===== src/rtl/ctrl_spi_tx_if.sv =====
// rtl/ctrl_spi_tx_if.sv - frame request/status and SPI pins of the control-word SPI transmitter
interface ctrl_spi_tx_if #(
   parameter int FRAME_BITS = 112
);
   logic [FRAME_BITS-1:0] i_Frame;
   logic                  i_Start;
   logic                  o_Busy;
   logic                  o_Done;
   logic                  o_SPI_CS;
   logic                  o_SPI_Clock;
   logic                  o_SPI_Data;

   modport master (
      output i_Frame, i_Start,
      input  o_Busy, o_Done, o_SPI_CS, o_SPI_Clock, o_SPI_Data
   );

   modport slave (
      input  i_Frame, i_Start,
      output o_Busy, o_Done, o_SPI_CS, o_SPI_Clock, o_SPI_Data
   );
endinterface


===== src/rtl/ctrl_spi_tx.sv =====
// rtl/ctrl_spi_tx.sv - mode-0 SPI master sending one frame of control words, word 0 first, MSB first
module ctrl_spi_tx #(
   parameter int WORDS     = 7,
   parameter int WORD_BITS = 16,
   parameter int CLK_DIV   = 4,
   parameter int LEAD      = 4,
   parameter int GAP       = 8
) (
   input  logic         Main_Clock,
   input  logic         Reset,
   ctrl_spi_tx_if.slave bus
);
   localparam int NBITS  = WORDS * WORD_BITS;
   localparam int PH_A   = (CLK_DIV > LEAD) ? CLK_DIV : LEAD;
   localparam int PH_MAX = (PH_A > GAP) ? PH_A : GAP;
   localparam int PH_W   = $clog2(PH_MAX + 1);
   localparam int BIT_W  = (NBITS > 1) ? $clog2(NBITS) : 1;

   typedef enum logic [2:0] {
      S_IDLE, S_LEAD, S_SCK_HIGH, S_SCK_LOW, S_TRAIL, S_GAP
   } state_t;

   state_t           state;
   logic [PH_W-1:0]  phase_cnt;
   logic [BIT_W-1:0] bit_cnt;
   logic [NBITS-1:0] shreg;

   // Word 0 moves to the top so a plain left shift yields word 0 MSB first.
   function automatic logic [NBITS-1:0] word_order(input logic [NBITS-1:0] f);
      logic [NBITS-1:0] r;
      r = '0;
      for (int n = 0; n < WORDS; n++)
         r[(WORDS-1-n)*WORD_BITS +: WORD_BITS] = f[n*WORD_BITS +: WORD_BITS];
      return r;
   endfunction

   always_ff @(posedge Main_Clock) begin
      if (Reset) begin
         state           <= S_IDLE;
         phase_cnt       <= '0;
         bit_cnt         <= '0;
         shreg           <= '0;
         bus.o_SPI_CS    <= 1'b1;
         bus.o_SPI_Clock <= 1'b0;
         bus.o_SPI_Data  <= 1'b0;
         bus.o_Busy      <= 1'b0;
         bus.o_Done      <= 1'b0;
      end else begin
         bus.o_Done <= 1'b0;
         case (state)
            S_IDLE: begin
               if (bus.i_Start) begin
                  shreg          <= word_order(bus.i_Frame);
                  bus.o_SPI_Data <= bus.i_Frame[WORD_BITS-1];
                  bus.o_SPI_CS   <= 1'b0;
                  bus.o_Busy     <= 1'b1;
                  bit_cnt        <= BIT_W'(NBITS - 1);
                  phase_cnt      <= PH_W'(LEAD - 1);
                  state          <= S_LEAD;
               end
            end
            S_LEAD: begin
               if (phase_cnt == '0) begin
                  bus.o_SPI_Clock <= 1'b1;
                  phase_cnt       <= PH_W'(CLK_DIV - 1);
                  state           <= S_SCK_HIGH;
               end else begin
                  phase_cnt <= phase_cnt - 1'b1;
               end
            end
            S_SCK_HIGH: begin
               if (phase_cnt == '0) begin
                  bus.o_SPI_Clock <= 1'b0;
                  phase_cnt       <= PH_W'(CLK_DIV - 1);
                  if (bit_cnt == '0) begin
                     state <= S_TRAIL;
                  end else begin
                     // MOSI changes on the falling SCK edge, a full phase before the next rise.
                     shreg          <= {shreg[NBITS-2:0], 1'b0};
                     bus.o_SPI_Data <= shreg[NBITS-2];
                     bit_cnt        <= bit_cnt - 1'b1;
                     state          <= S_SCK_LOW;
                  end
               end else begin
                  phase_cnt <= phase_cnt - 1'b1;
               end
            end
            S_SCK_LOW: begin
               if (phase_cnt == '0) begin
                  bus.o_SPI_Clock <= 1'b1;
                  phase_cnt       <= PH_W'(CLK_DIV - 1);
                  state           <= S_SCK_HIGH;
               end else begin
                  phase_cnt <= phase_cnt - 1'b1;
               end
            end
            S_TRAIL: begin
               if (phase_cnt == '0) begin
                  bus.o_SPI_CS   <= 1'b1;
                  bus.o_Done     <= 1'b1;
                  bus.o_SPI_Data <= 1'b0;
                  phase_cnt      <= PH_W'(GAP - 1);
                  state          <= S_GAP;
               end else begin
                  phase_cnt <= phase_cnt - 1'b1;
               end
            end
            S_GAP: begin
               if (phase_cnt == '0) begin
                  bus.o_Busy <= 1'b0;
                  state      <= S_IDLE;
               end else begin
                  phase_cnt <= phase_cnt - 1'b1;
               end
            end
            default: state <= S_IDLE;
         endcase
      end
   end
endmodule


===== src/flat_wrapper.sv =====
// flat-port wrapper written by rule: the top's interface ports become plain ports
module ctrl_spi_tx_flat 
#(
   parameter int WORDS     = 7,
   parameter int WORD_BITS = 16,
   parameter int CLK_DIV   = 4,
   parameter int LEAD      = 4,
   parameter int GAP       = 8
)
  (Main_Clock, Reset, bus_i_Frame, bus_i_Start, bus_o_Busy, bus_o_Done, bus_o_SPI_CS, bus_o_SPI_Clock, bus_o_SPI_Data);
  ctrl_spi_tx_if #(.FRAME_BITS((WORDS * (16)))) bus_i ();
  input  logic Main_Clock;
  input  logic Reset;
  input wire logic [$bits(bus_i.i_Frame)-1:0] bus_i_Frame;
  input wire logic [$bits(bus_i.i_Start)-1:0] bus_i_Start;
  output wire logic [$bits(bus_i.o_Busy)-1:0] bus_o_Busy;
  output wire logic [$bits(bus_i.o_Done)-1:0] bus_o_Done;
  output wire logic [$bits(bus_i.o_SPI_CS)-1:0] bus_o_SPI_CS;
  output wire logic [$bits(bus_i.o_SPI_Clock)-1:0] bus_o_SPI_Clock;
  output wire logic [$bits(bus_i.o_SPI_Data)-1:0] bus_o_SPI_Data;
  assign bus_i.i_Frame = bus_i_Frame;
  assign bus_i.i_Start = bus_i_Start;
  assign bus_o_Busy = bus_i.o_Busy;
  assign bus_o_Done = bus_i.o_Done;
  assign bus_o_SPI_CS = bus_i.o_SPI_CS;
  assign bus_o_SPI_Clock = bus_i.o_SPI_Clock;
  assign bus_o_SPI_Data = bus_i.o_SPI_Data;
  ctrl_spi_tx #(.WORDS(WORDS), .WORD_BITS(WORD_BITS), .CLK_DIV(CLK_DIV), .LEAD(LEAD), .GAP(GAP)) u_core (.Main_Clock(Main_Clock), .Reset(Reset), .bus(bus_i));
endmodule

===== config.mk =====
export PLATFORM = ihp-sg13g2
export DESIGN_NAME = ctrl_spi_tx_flat
export DESIGN_NICKNAME = d
export VERILOG_FILES = /design/src/rtl/ctrl_spi_tx_if.sv /design/src/rtl/ctrl_spi_tx.sv /design/src/flat_wrapper.sv
export SDC_FILE = /design/constraint.sdc
export NUM_CORES = 1
export LEC_CHECK = 0
export BUFFER_PORTS_ARGS = -buffer_cell sg13g2_buf_2
export CAP_MARGIN = 20
export CORE_MARGIN = 24
export CORE_UTILIZATION = 52
export CTS_CLUSTER_DIAMETER = 40
export DETAILED_ROUTE_END_ITERATION = 8
export GPL_TIMING_DRIVEN = 0
export PLACE_DENSITY = 0.84
export SETUP_SLACK_MARGIN = 0.05
export SKIP_CTS_REPAIR_TIMING = 1
export SYNTH_ARGS = -nofsm -noshare
export SYNTH_HDL_FRONTEND = slang
export SYNTH_SLANG_ARGS = --single-unit

===== constraint.sdc =====
create_clock -name Main_Clock -period 1.6 [get_ports Main_Clock]
set_clock_uncertainty 0.2 [all_clocks]
set_input_delay 0.32 -clock Main_Clock [delete_from_list [all_inputs] [get_ports Main_Clock]]
set_output_delay 0.32 -clock Main_Clock [all_outputs]
set_load 0.005 [all_outputs]

==> results of run 1 <==
path summary, 6_finish.rpt:
path	endpoint	slack, ns	cells past startpoint	startpoint
worst min-delay path	u_core.shreg[28]	0.04	4	bus_i_Frame[92]
worst min register to register	u_core.shreg[8]	0.10	2	u_core.shreg[8]
worst max-delay path	u_core.shreg[74]	-0.20	11	u_core.phase_cnt[0]
worst max register to register	u_core.shreg[74]	-0.20	11	u_core.phase_cnt[0]
cell type report:
class / count / area share
plain buffers: 61 / 0.0610
clock buffers: 49 / 0.0778
clock inverters: 2 / 0.000563
inverters: 8 / 0.00225
multi-input cells: 546 / 0.342
flip-flops and latches: 130 / 0.330
tie cells: 130 / 0.0488
repair buffers: 207 / 0.137
metal layers:
| metal | wire length, um | vias up | GRT usage |
|---|---|---|---|
| Metal5 | 0 | - | 0 |
| Metal4 | 1300 | 2 | 0 |
| Metal3 | 13100 | 239 | 0.136 |
| Metal2 | 17400 | 3027 | 0.215 |
| Metal1 | - | 3294 | - |
worst register-to-register path: cells and delay by family (launching register included):
kind	cells	stage delay, ns
and+or+nand+nor	4	0.57
DFF	1	0.18
buffers and inverters	6	0.58
AOI/OAI and AO/OA	1	0.11
power by group through the flow:
| stage | logic, mW | clock network, mW | registers [mW] |
|---|---|---|---|
| 5_1_grt | 3.64 | 4.38 | 5.48 |
| 2_1_floorplan | 1.43 | 0 | 5.36 |
| 3_3_place_gp | 1.79 | 0 | 5.41 |
| 6_report | 3.42 | 4.19 | 5.44 |
| 4_1_cts | 1.96 | 4.20 | 5.40 |
| 3_5_place_dp | 1.94 | 0 | 5.43 |
flip-flops by register name, summed over array words and instances, names as in the netlist:
signal and flops:
u_core.bus.o_Done 1, u_core.bus.o_Busy 1, u_core.shreg 111, u_core.phase_cnt 4, u_core.bit_cnt 7, u_core.bus.o_SPI_Data 1, u_core.bus.o_SPI_CS 1, u_core.state 3
u_core.bus.o_SPI_Clock 1
logic make-up after synthesis:
| family | share of synthesized area |
|---|---|
| AO/OA/AOI/OAI | 0.0320 |
| buffers and inverters | 0.0495 |
| flip-flops | 0.504 |
| multiplexers | 0.162 |
| other | 0.000574 |
| AND/OR/NAND/NOR | 0.252 |
layout by cell type, fill, tap and decap left out:
cell           netlist  routed
and3_1               2       1
nand2_2              0       1
tiehi                1     130
nor2_2               0     106
nor2b_2              0       2
a22oi_1              4       4
nand3_1              2       2
dfrbpq_1           130     128
buf_4                1       6
nor2_1             235     129
a21oi_2              0       3
dlygate4sd3_1        0       2
inv_1                8      10
or2_1                2       2
mux2_1             113     113
o21ai_1             14      14
a21o_1               2       2
buf_16               0      46
nor3_1             119      42
dfrbpq_2             0       2
a221oi_1             5       5
buf_8                6      60
nor3_2               1      78
nand2_1             10       9
buf_2               15     135
nor4_2               1       2
buf_1               40      68
nand3b_1             2       2
nand2b_1             3       3
and2_1               3       3
nor2b_1              6       4
nor4_1               4       3
and3_2               0       1
and4_1               1       1
or4_1                2       2
a21oi_1             15      12
==> flow_summary_export.csv, run 1 <==
group,metric,value,unit
floorplanning,dieArea,41600,um2
finish,final_area,19300,um2
sta,finalCritPeriodShare,1.12,
sta,grt_setup_unrepaired,"true",
yosys,synth_seq_cells,130,
hold_path,hp-class,"input port to flip-flop",
floorplanning,start_util,0.537,
yosys,synth_commonest_cells,"nor2_1 (235), dfrbpq_1 (130), nor3_1 (119), mux2_1 (113), buf_1 (40)",
power_and_ir_drop,power.total,13.1,mW
floorplanning,die_h,204,um
clock_network,cts_tree,"built",
global_routing,grt_max_degree,17,
power_and_ir_drop,intPower,10.1,mW
yosys,yosysUniqueCellTypes,28,
route,vias,6562,
power_and_ir_drop,pwr-share-clk,0.321,
setup_path,endpoint_kind,"flip-flop",
power_and_ir_drop,ir_drop,5.67,mV
route,drc,0,
floorplanning,placementRows,40,
power_and_ir_drop,combPwrFrac,0.262,
yosys,synthTopCellsByArea,"dfrbpq_1 (50%), mux2_1 (16%), nor2_1 (13%)",
clock_network,ctsRootBufferMaster,"buf_8",
global_routing,antenna_found_initial,0,
placement,dp_hpwl,19800,um
clock_network,path_clk_slew,0.03,ns
global_routing,track_usage,0.0856,
setup_path,worst_path_dominant_cell_family,"buffers and inverters",
sta,worst_slew_pin_slew,0.254,ns
sta,hold_viol,0,
run,max-cap-violations,0,
floorplanning,tap_cells,0,
sta,period_needed,1.80,ns
sta,drv_fanout,1,
sta,setup_viol,119,
setup_path,crit_chain,"buf_8 > nor4_2 > nand3_1 > buf_2 > o21ai_1 > buf_4 > buf_8 > buf_16 > buf_16 > nor2_1 > nor3_1",
setup_path,crit_fanout,8,
setup_path,cp_slowest_cell,"nor4_2",
finish,fin_cells,1133,
route,vias_per_cell,5.79,
yosys,synth_flop_cell,"dfrbpq_1",
clock_network,clockBufferDepth,3,
setup_path,start_kind,"flip-flop",
status,violations,"fanout limit, setup timing",
route,ant_nets,0,
yosys,ys_seq_area_frac,0.504,
finish,fin_nets,1248,
floorplanning,die_w,204,um
clock_network,htree_levels,5,
route,postRouteWirelength,31700,um
power_and_ir_drop,p_switching,2.97,mW
finish,multi_input_area,6620,um2
sta,maxSlewViolCount,0,
placement,placed_area,15000,um2
route,wire_per_inst,28.0,um
setup_path,required,1.61,ns
power_and_ir_drop,powerDensity,676,nW/um2
sta,fin_ws,-0.197,ns
power_and_ir_drop,power_frac_seq,0.417,
global_routing,grt_pass1_vias,6324,
sta,max_freq,557,MHz
yosys,netlist.area_leader.share,0.504,
floorplanning,io_pins,120,
yosys,yosysMostFrequentCell,"nor2_1",
power_and_ir_drop,leakage,470,nW
setup_path,crit_arrival,1.81,ns
yosys,yosys_warnings,1,
finish,fin_util,0.822,
sta,hold_slack,0.0353,ns
yosys,avgSynthCellArea,16.9,um2
finish,drive_gt1_frac,0.390,
status,status,"complete, but fails checks",
clock_network,clock_latency,0.37,ns
sta,tns,-14.00,ns
route,drtIter0Drc,486,
global_routing,grt_remaining_overflow,0,
setup_path,cpPeakStageDelay,0.23,ns
power_and_ir_drop,switching_share,0.228,
finish,areaGrowthSynthToFinish,52.9,%
placement,gp_congestion,0.540,
finish,fillers,779,
finish,register_area,6370,um2
placement,numPortBuffers,118,
clock_network,cts.sinks,130,
floorplanning,core_area,23500,um2
finish,antenna_cells,0,
placement,place_ws,-0.702,ns
yosys,netlist.top_cell.by_area,"dfrbpq_1",
yosys,synth_area,12600,um2
setup_path,timing_worst_setup_path_type,"flip-flop to flip-flop",
setup_path,crit_buf_inv,6,
sta,relSlewSlack,0.899,
route,drt_first_pass_iters,4,
placement,placed_cells,1048,
clock_network,cts_buffers,49,
global_routing,grt_pass1_wl,41300,um
yosys,synth_cells,747,
Note: power is estimated with default switching activity, not from simulation.
==> inputs of run 2 (changes only) <==
- CELL_PAD_IN_SITES_DETAIL_PLACEMENT: unset -> 2
- CELL_PAD_IN_SITES_GLOBAL_PLACEMENT: unset -> 2
- CORE_UTILIZATION: 52 -> 34
- PLACE_DENSITY: 0.84 -> 0.82
- clock period: 1.6 -> 1.59 ns (I/O delays scaled with it)
==> flow_summary_export.csv, run 2 (synthesis gave the netlist of run 1 again) <==
group,metric,value,unit
finish,fin_nets,1248,
sta,finalCritPeriodShare,1.13,
power_and_ir_drop,powerDensity,685,nW/um2
power_and_ir_drop,leakage,1210,nW
global_routing,grt_remaining_overflow,0,
finish,antenna_cells,0,
sta,fin_ws,-0.208,ns
hold_path,hp-class,"input port to flip-flop",
placement,numPortBuffers,118,
power_and_ir_drop,pwr-share-clk,0.324,
sta,max_freq,556,MHz
floorplanning,tap_cells,0,
placement,place_ws,-0.833,ns
global_routing,grt_pass1_wl,48100,um
route,vias_per_cell,5.57,
power_and_ir_drop,power_frac_seq,0.416,
placement,dp_hpwl,24000,um
sta,setup_viol,118,
setup_path,worst_path_dominant_cell_family,"simple AND/OR/NAND/NOR gates",
status,violations,"fanout limit, setup timing",
clock_network,htree_levels,5,
sta,worst_slew_pin_slew,0.283,ns
setup_path,crit_arrival,1.84,ns
finish,fillers,2204,
setup_path,timing_worst_setup_path_type,"flip-flop to flip-flop",
floorplanning,die_w,241,um
power_and_ir_drop,switching_share,0.232,
clock_network,path_clk_slew,0.03,ns
power_and_ir_drop,intPower,10.1,mW
sta,relSlewSlack,0.887,
setup_path,cpPeakStageDelay,0.26,ns
finish,largest_register,"u_core.shreg",
finish,largest_reg_flops,111,
route,postRouteWirelength,36400,um
power_and_ir_drop,p_switching,3.05,mW
route,wire_per_inst,32.1,um
clock_network,clockBufferDepth,3,
global_routing,grt_max_degree,17,
route,vias,6306,
sta,drv_fanout,1,
finish,areaGrowthSynthToFinish,51.7,%
floorplanning,start_util,0.347,
status,status,"complete, but fails checks",
sta,grt_setup_unrepaired,"true",
power_and_ir_drop,combPwrFrac,0.260,
floorplanning,io_pins,120,
global_routing,antenna_found_initial,0,
setup_path,start_kind,"flip-flop",
sta,maxSlewViolCount,0,
finish,layout_common_cells,"nor2_1 (144), buf_2 (131), tiehi (130)",
finish,fin_util,0.527,
clock_network,cts_buffers,49,
setup_path,crit_fanout,8,
route,drtIter0Drc,352,
sta,hold_viol,0,
setup_path,endpoint_kind,"flip-flop",
setup_path,cp_slowest_cell,"or4_1",
route,drt_first_pass_iters,4,
clock_network,ctsRootBufferMaster,"buf_8",
sta,period_needed,1.80,ns
placement,gp_congestion,0.521,
global_routing,track_usage,0.0717,
run,max-cap-violations,0,
global_routing,grt_pass1_vias,6740,
route,drc,0,
floorplanning,dieArea,58000,um2
floorplanning,placementRows,50,
finish,largestRegisters,"u_core.shreg (111), u_core.bit_cnt (7), u_core.phase_cnt (4)",
clock_network,cts.sinks,130,
setup_path,crit_chain,"or4_1 > buf_1 > nor4_2 > o21ai_1 > buf_8 > buf_16 > buf_16 > buf_16 > buf_16 > nor2_1 > nor3_2",
floorplanning,die_h,241,um
clock_network,clock_latency,0.37,ns
setup_path,cpMostUsedCell,"buf_16",
power_and_ir_drop,ir_drop,8.42,mV
finish,final_common_cell,"nor2_1",
finish,drive_gt1_frac,0.375,
setup_path,required,1.63,ns
setup_path,crit_buf_inv,6,
clock_network,cts_tree,"built",
route,ant_nets,0,
floorplanning,core_area,36400,um2
[run 2: layout make-up]
cell class,instances,area [um2],area share
Tie cell,130,943,0.0492
Sequential cell,130,6370,0.332
Buffer,62,1130,0.0590
Inverter,8,43.5,0.00227
Clock buffer,49,1500,0.0785
Timing Repair Buffer,206,2600,0.136
Clock inverter,2,10.9,0.000568
Multi-Input combinational cell,546,6560,0.342
[run 2: worst paths after layout]
kind	startpoint	end	slack (ns)	cells after the start
setup / recovery	u_core.bit_cnt[1]	u_core.shreg[37]	-0.21	11
hold / removal	bus_i_Frame[22]	u_core.shreg[86]	0.04	4
setup reg to reg	u_core.bit_cnt[1]	u_core.shreg[37]	-0.21	11
hold reg to reg	u_core.shreg[15]	u_core.shreg[15]	0.11	2
[run 2: power groups by stage]
stage	registers, mW	clock network, mW	logic (mW)
after detailed placement	5.47	0	2.06
after CTS	5.44	4.29	2.08
after global placement	5.44	0	1.89
after floorplan	5.39	0	1.44
final	5.47	4.25	3.41
after global routing	5.51	4.48	3.67
[run 2: worst register-to-register path, stage by stage, from the launching register on]
cell	delay [ns]
dfrbpq_2	0.20
or4_1	0.26
buf_1	0.10
nor4_2	0.18
o21ai_1	0.13
buf_8	0.12
buf_16	0.08
buf_16	0.08
buf_16	0.08
buf_16	0.08
nor2_1	0.10
nor3_2	0.06
[run 2: stage by stage]
step | power [mW] | cells | cell area [um2] | setup TNS [ns] | hold slack, ns
final | 13.1 | 1133 | 19200 | -13.00 | 0.0366
after global routing | 13.7 | 1133 | 19200 | -20.99 | 0.0138
after CTS | 11.8 | 1099 | 16500 | -61.64 | -0.0557
after detailed placement | 7.52 | 1048 | 15000 | -60.44 | 0.103
after global placement | 7.33 | 994 | 14600 | -22.47 | 0.0990
after floorplan | 6.83 | 876 | 13600 | 0 | 0.0727
[run 2: per-layer routing]
layer	share of wire	wire length, um	global-route usage
Metal5	0.00077	28	0
Metal4	0.020	723	0
Metal3	0.40	14700	0.116
Metal2	0.57	20900	0.177
==> inputs of run 3 (changes only) <==
- CORE_MARGIN: 24 -> 20
- HOLD_SLACK_MARGIN: unset -> 0.08
==> flow_summary_export.csv, run 3 (synthesis gave the netlist of run 1 again) <==
group,metric,value,unit
route,postRouteWirelength,44400,um
placement,dp_hpwl,23400,um
finish,fin_nets,1357,
route,drt_first_pass_iters,4,
finish,final_common_cell,"nor2_1",
setup_path,cpPeakStageDelay,0.26,ns
setup_path,required,1.63,ns
clock_network,clockBufferDepth,3,
global_routing,grt_remaining_overflow,0,
power_and_ir_drop,combPwrFrac,0.270,
global_routing,grt_pass1_vias,6798,
route,vias,7214,
sta,finalCritPeriodShare,1.19,
sta,hold_viol,0,
finish,areaGrowthSynthToFinish,62.6,%
route,vias_per_cell,5.81,
sta,worst_slew_pin_slew,0.296,ns
finish,largestRegisters,"u_core.shreg (111), u_core.bit_cnt (7), u_core.phase_cnt (4)",
setup_path,worst_path_dominant_cell_family,"simple AND/OR/NAND/NOR gates",
clock_network,cts.sinks,130,
setup_path,timing_worst_setup_path_type,"flip-flop to flip-flop",
clock_network,cts_buffers,49,
route,wire_per_inst,35.8,um
finish,antenna_cells,0,
route,wl_metal3,16100,um
route,dr_wl_metal4,1250,um
sta,hold_slack,0.0679,ns
finish,largest_register,"u_core.shreg",
floorplanning,core_area,36400,um2
setup_path,cp_slowest_cell,"or4_1",
floorplanning,placementRows,50,
sta,period_needed,1.90,ns
clock_network,htree_levels,5,
sta,tns,-24.29,ns
setup_path,endpoint_kind,"flip-flop",
setup_path,crit_fanout,8,
setup_path,start_kind,"flip-flop",
status,violations,"fanout limit, setup timing",
floorplanning,start_util,0.347,
sta,max_freq,527,MHz
route,drtIter0Drc,375,
power_and_ir_drop,p_switching,3.28,mW
power_and_ir_drop,pwr-share-clk,0.321,
run,max-cap-violations,0,
power_and_ir_drop,power_frac_seq,0.409,
placement,gp_congestion,0.520,
placement,numPortBuffers,118,
power_and_ir_drop,ir_drop,13.6,mV
global_routing,grt_max_degree,17,
clock_network,cts_tree,"built",
floorplanning,tap_cells,0,
setup_path,crit_arrival,1.94,ns
finish,layout_common_cells,"nor2_1 (140), buf_2 (137), tiehi (130)",
setup_path,crit_buf_inv,5,
global_routing,track_usage,0.0758,
route,ant_nets,0,
sta,setup_viol,117,
sta,grt_setup_unrepaired,"true",
floorplanning,io_pins,120,
floorplanning,die_w,233,um
status,status,"complete, but fails checks",
floorplanning,dieArea,54200,um2
clock_network,ctsRootBufferMaster,"buf_8",
global_routing,antenna_found_initial,0,
sta,relSlewSlack,0.882,
power_and_ir_drop,switching_share,0.242,
floorplanning,die_h,233,um
setup_path,crit_chain,"or4_1 > buf_2 > nor4_2 > o21ai_1 > buf_8 > buf_2 > buf_8 > buf_4 > nor2_1 > nor3_1",
finish,largest_reg_flops,111,
clock_network,clock_latency,0.37,ns
clock_network,path_clk_slew,0.03,ns
finish,drive_gt1_frac,0.315,
route,drc,0,
sta,drv_fanout,1,
route,drt-metal2-wl,27000,um
hold_path,hp-class,"input port to flip-flop",
power_and_ir_drop,leakage,1170,nW
sta,maxSlewViolCount,0,
power_and_ir_drop,intPower,10.2,mW
global_routing,grt_pass1_wl,47500,um
sta,fin_ws,-0.306,ns
power_and_ir_drop,powerDensity,658,nW/um2
## run 3: cell count changes in the layout (fill, tap and decap cells not counted), sizes merged
cell / before / now
dlygate4sd3: 3 / 102
buf: 314 / 324
## run 3: area by class of cell
| type | count | area [um2] |
|---|---|---|
| buffer | 62 | 1070 |
| clock buffer | 49 | 1500 |
| clock inverter | 2 | 10.9 |
| fill | 2112 | 15800 |
| inverter | 8 | 43.5 |
| multi-input combinational | 546 | 6240 |
| sequential | 130 | 6380 |
| tie | 130 | 943 |
| timing repair buffer | 315 | 4350 |
## run 3: worst paths after layout
path                          start          endpoint  slack (ns)  cells past startpoint
setup / recovery  u_core.bit_cnt[1]  u_core.shreg[82]       -0.31                     10
hold / removal      bus_i_Frame[74]  u_core.shreg[42]        0.07                      4
setup reg to reg  u_core.bit_cnt[1]  u_core.shreg[82]       -0.31                     10
hold reg to reg     u_core.shreg[9]   u_core.shreg[9]        0.11                      2
## run 3: power by group through the flow
stage	clock, mW	combinational (mW)	sequential [mW]
after floorplan	0	1.44	5.39
after global placement	0	1.88	5.44
after detailed placement	0	2.05	5.47
after CTS	4.30	2.08	5.43
after global routing	4.54	3.89	5.57
final	4.34	3.64	5.53
## run 3: metal layers
metal   global-route usage  part of all wire
Metal4                   0             0.028
Metal2               0.191              0.61
Metal3               0.120              0.36
Metal5                   0           0.00072
## run 3: per-stage QoR
stage               setup WS [ns]  power (mW)   util  area (um2)  instances
global placement           -0.271        7.32  0.402       14600        994
detailed placement         -0.806        7.52  0.413       15000       1048
finish                     -0.306        13.5  0.565       20500       1242
global route               -0.400        14.0  0.565       20500       1242
CTS                        -0.802        11.8  0.455       16500       1099
floorplan                   0.117        6.83      -       13600        876
## run 3: worst min-delay path, cell delays in order
cell and delay, ns:
buf_2 0.07, mux2_1 0.11, nor2_1 0.06, nor3_1 0.04
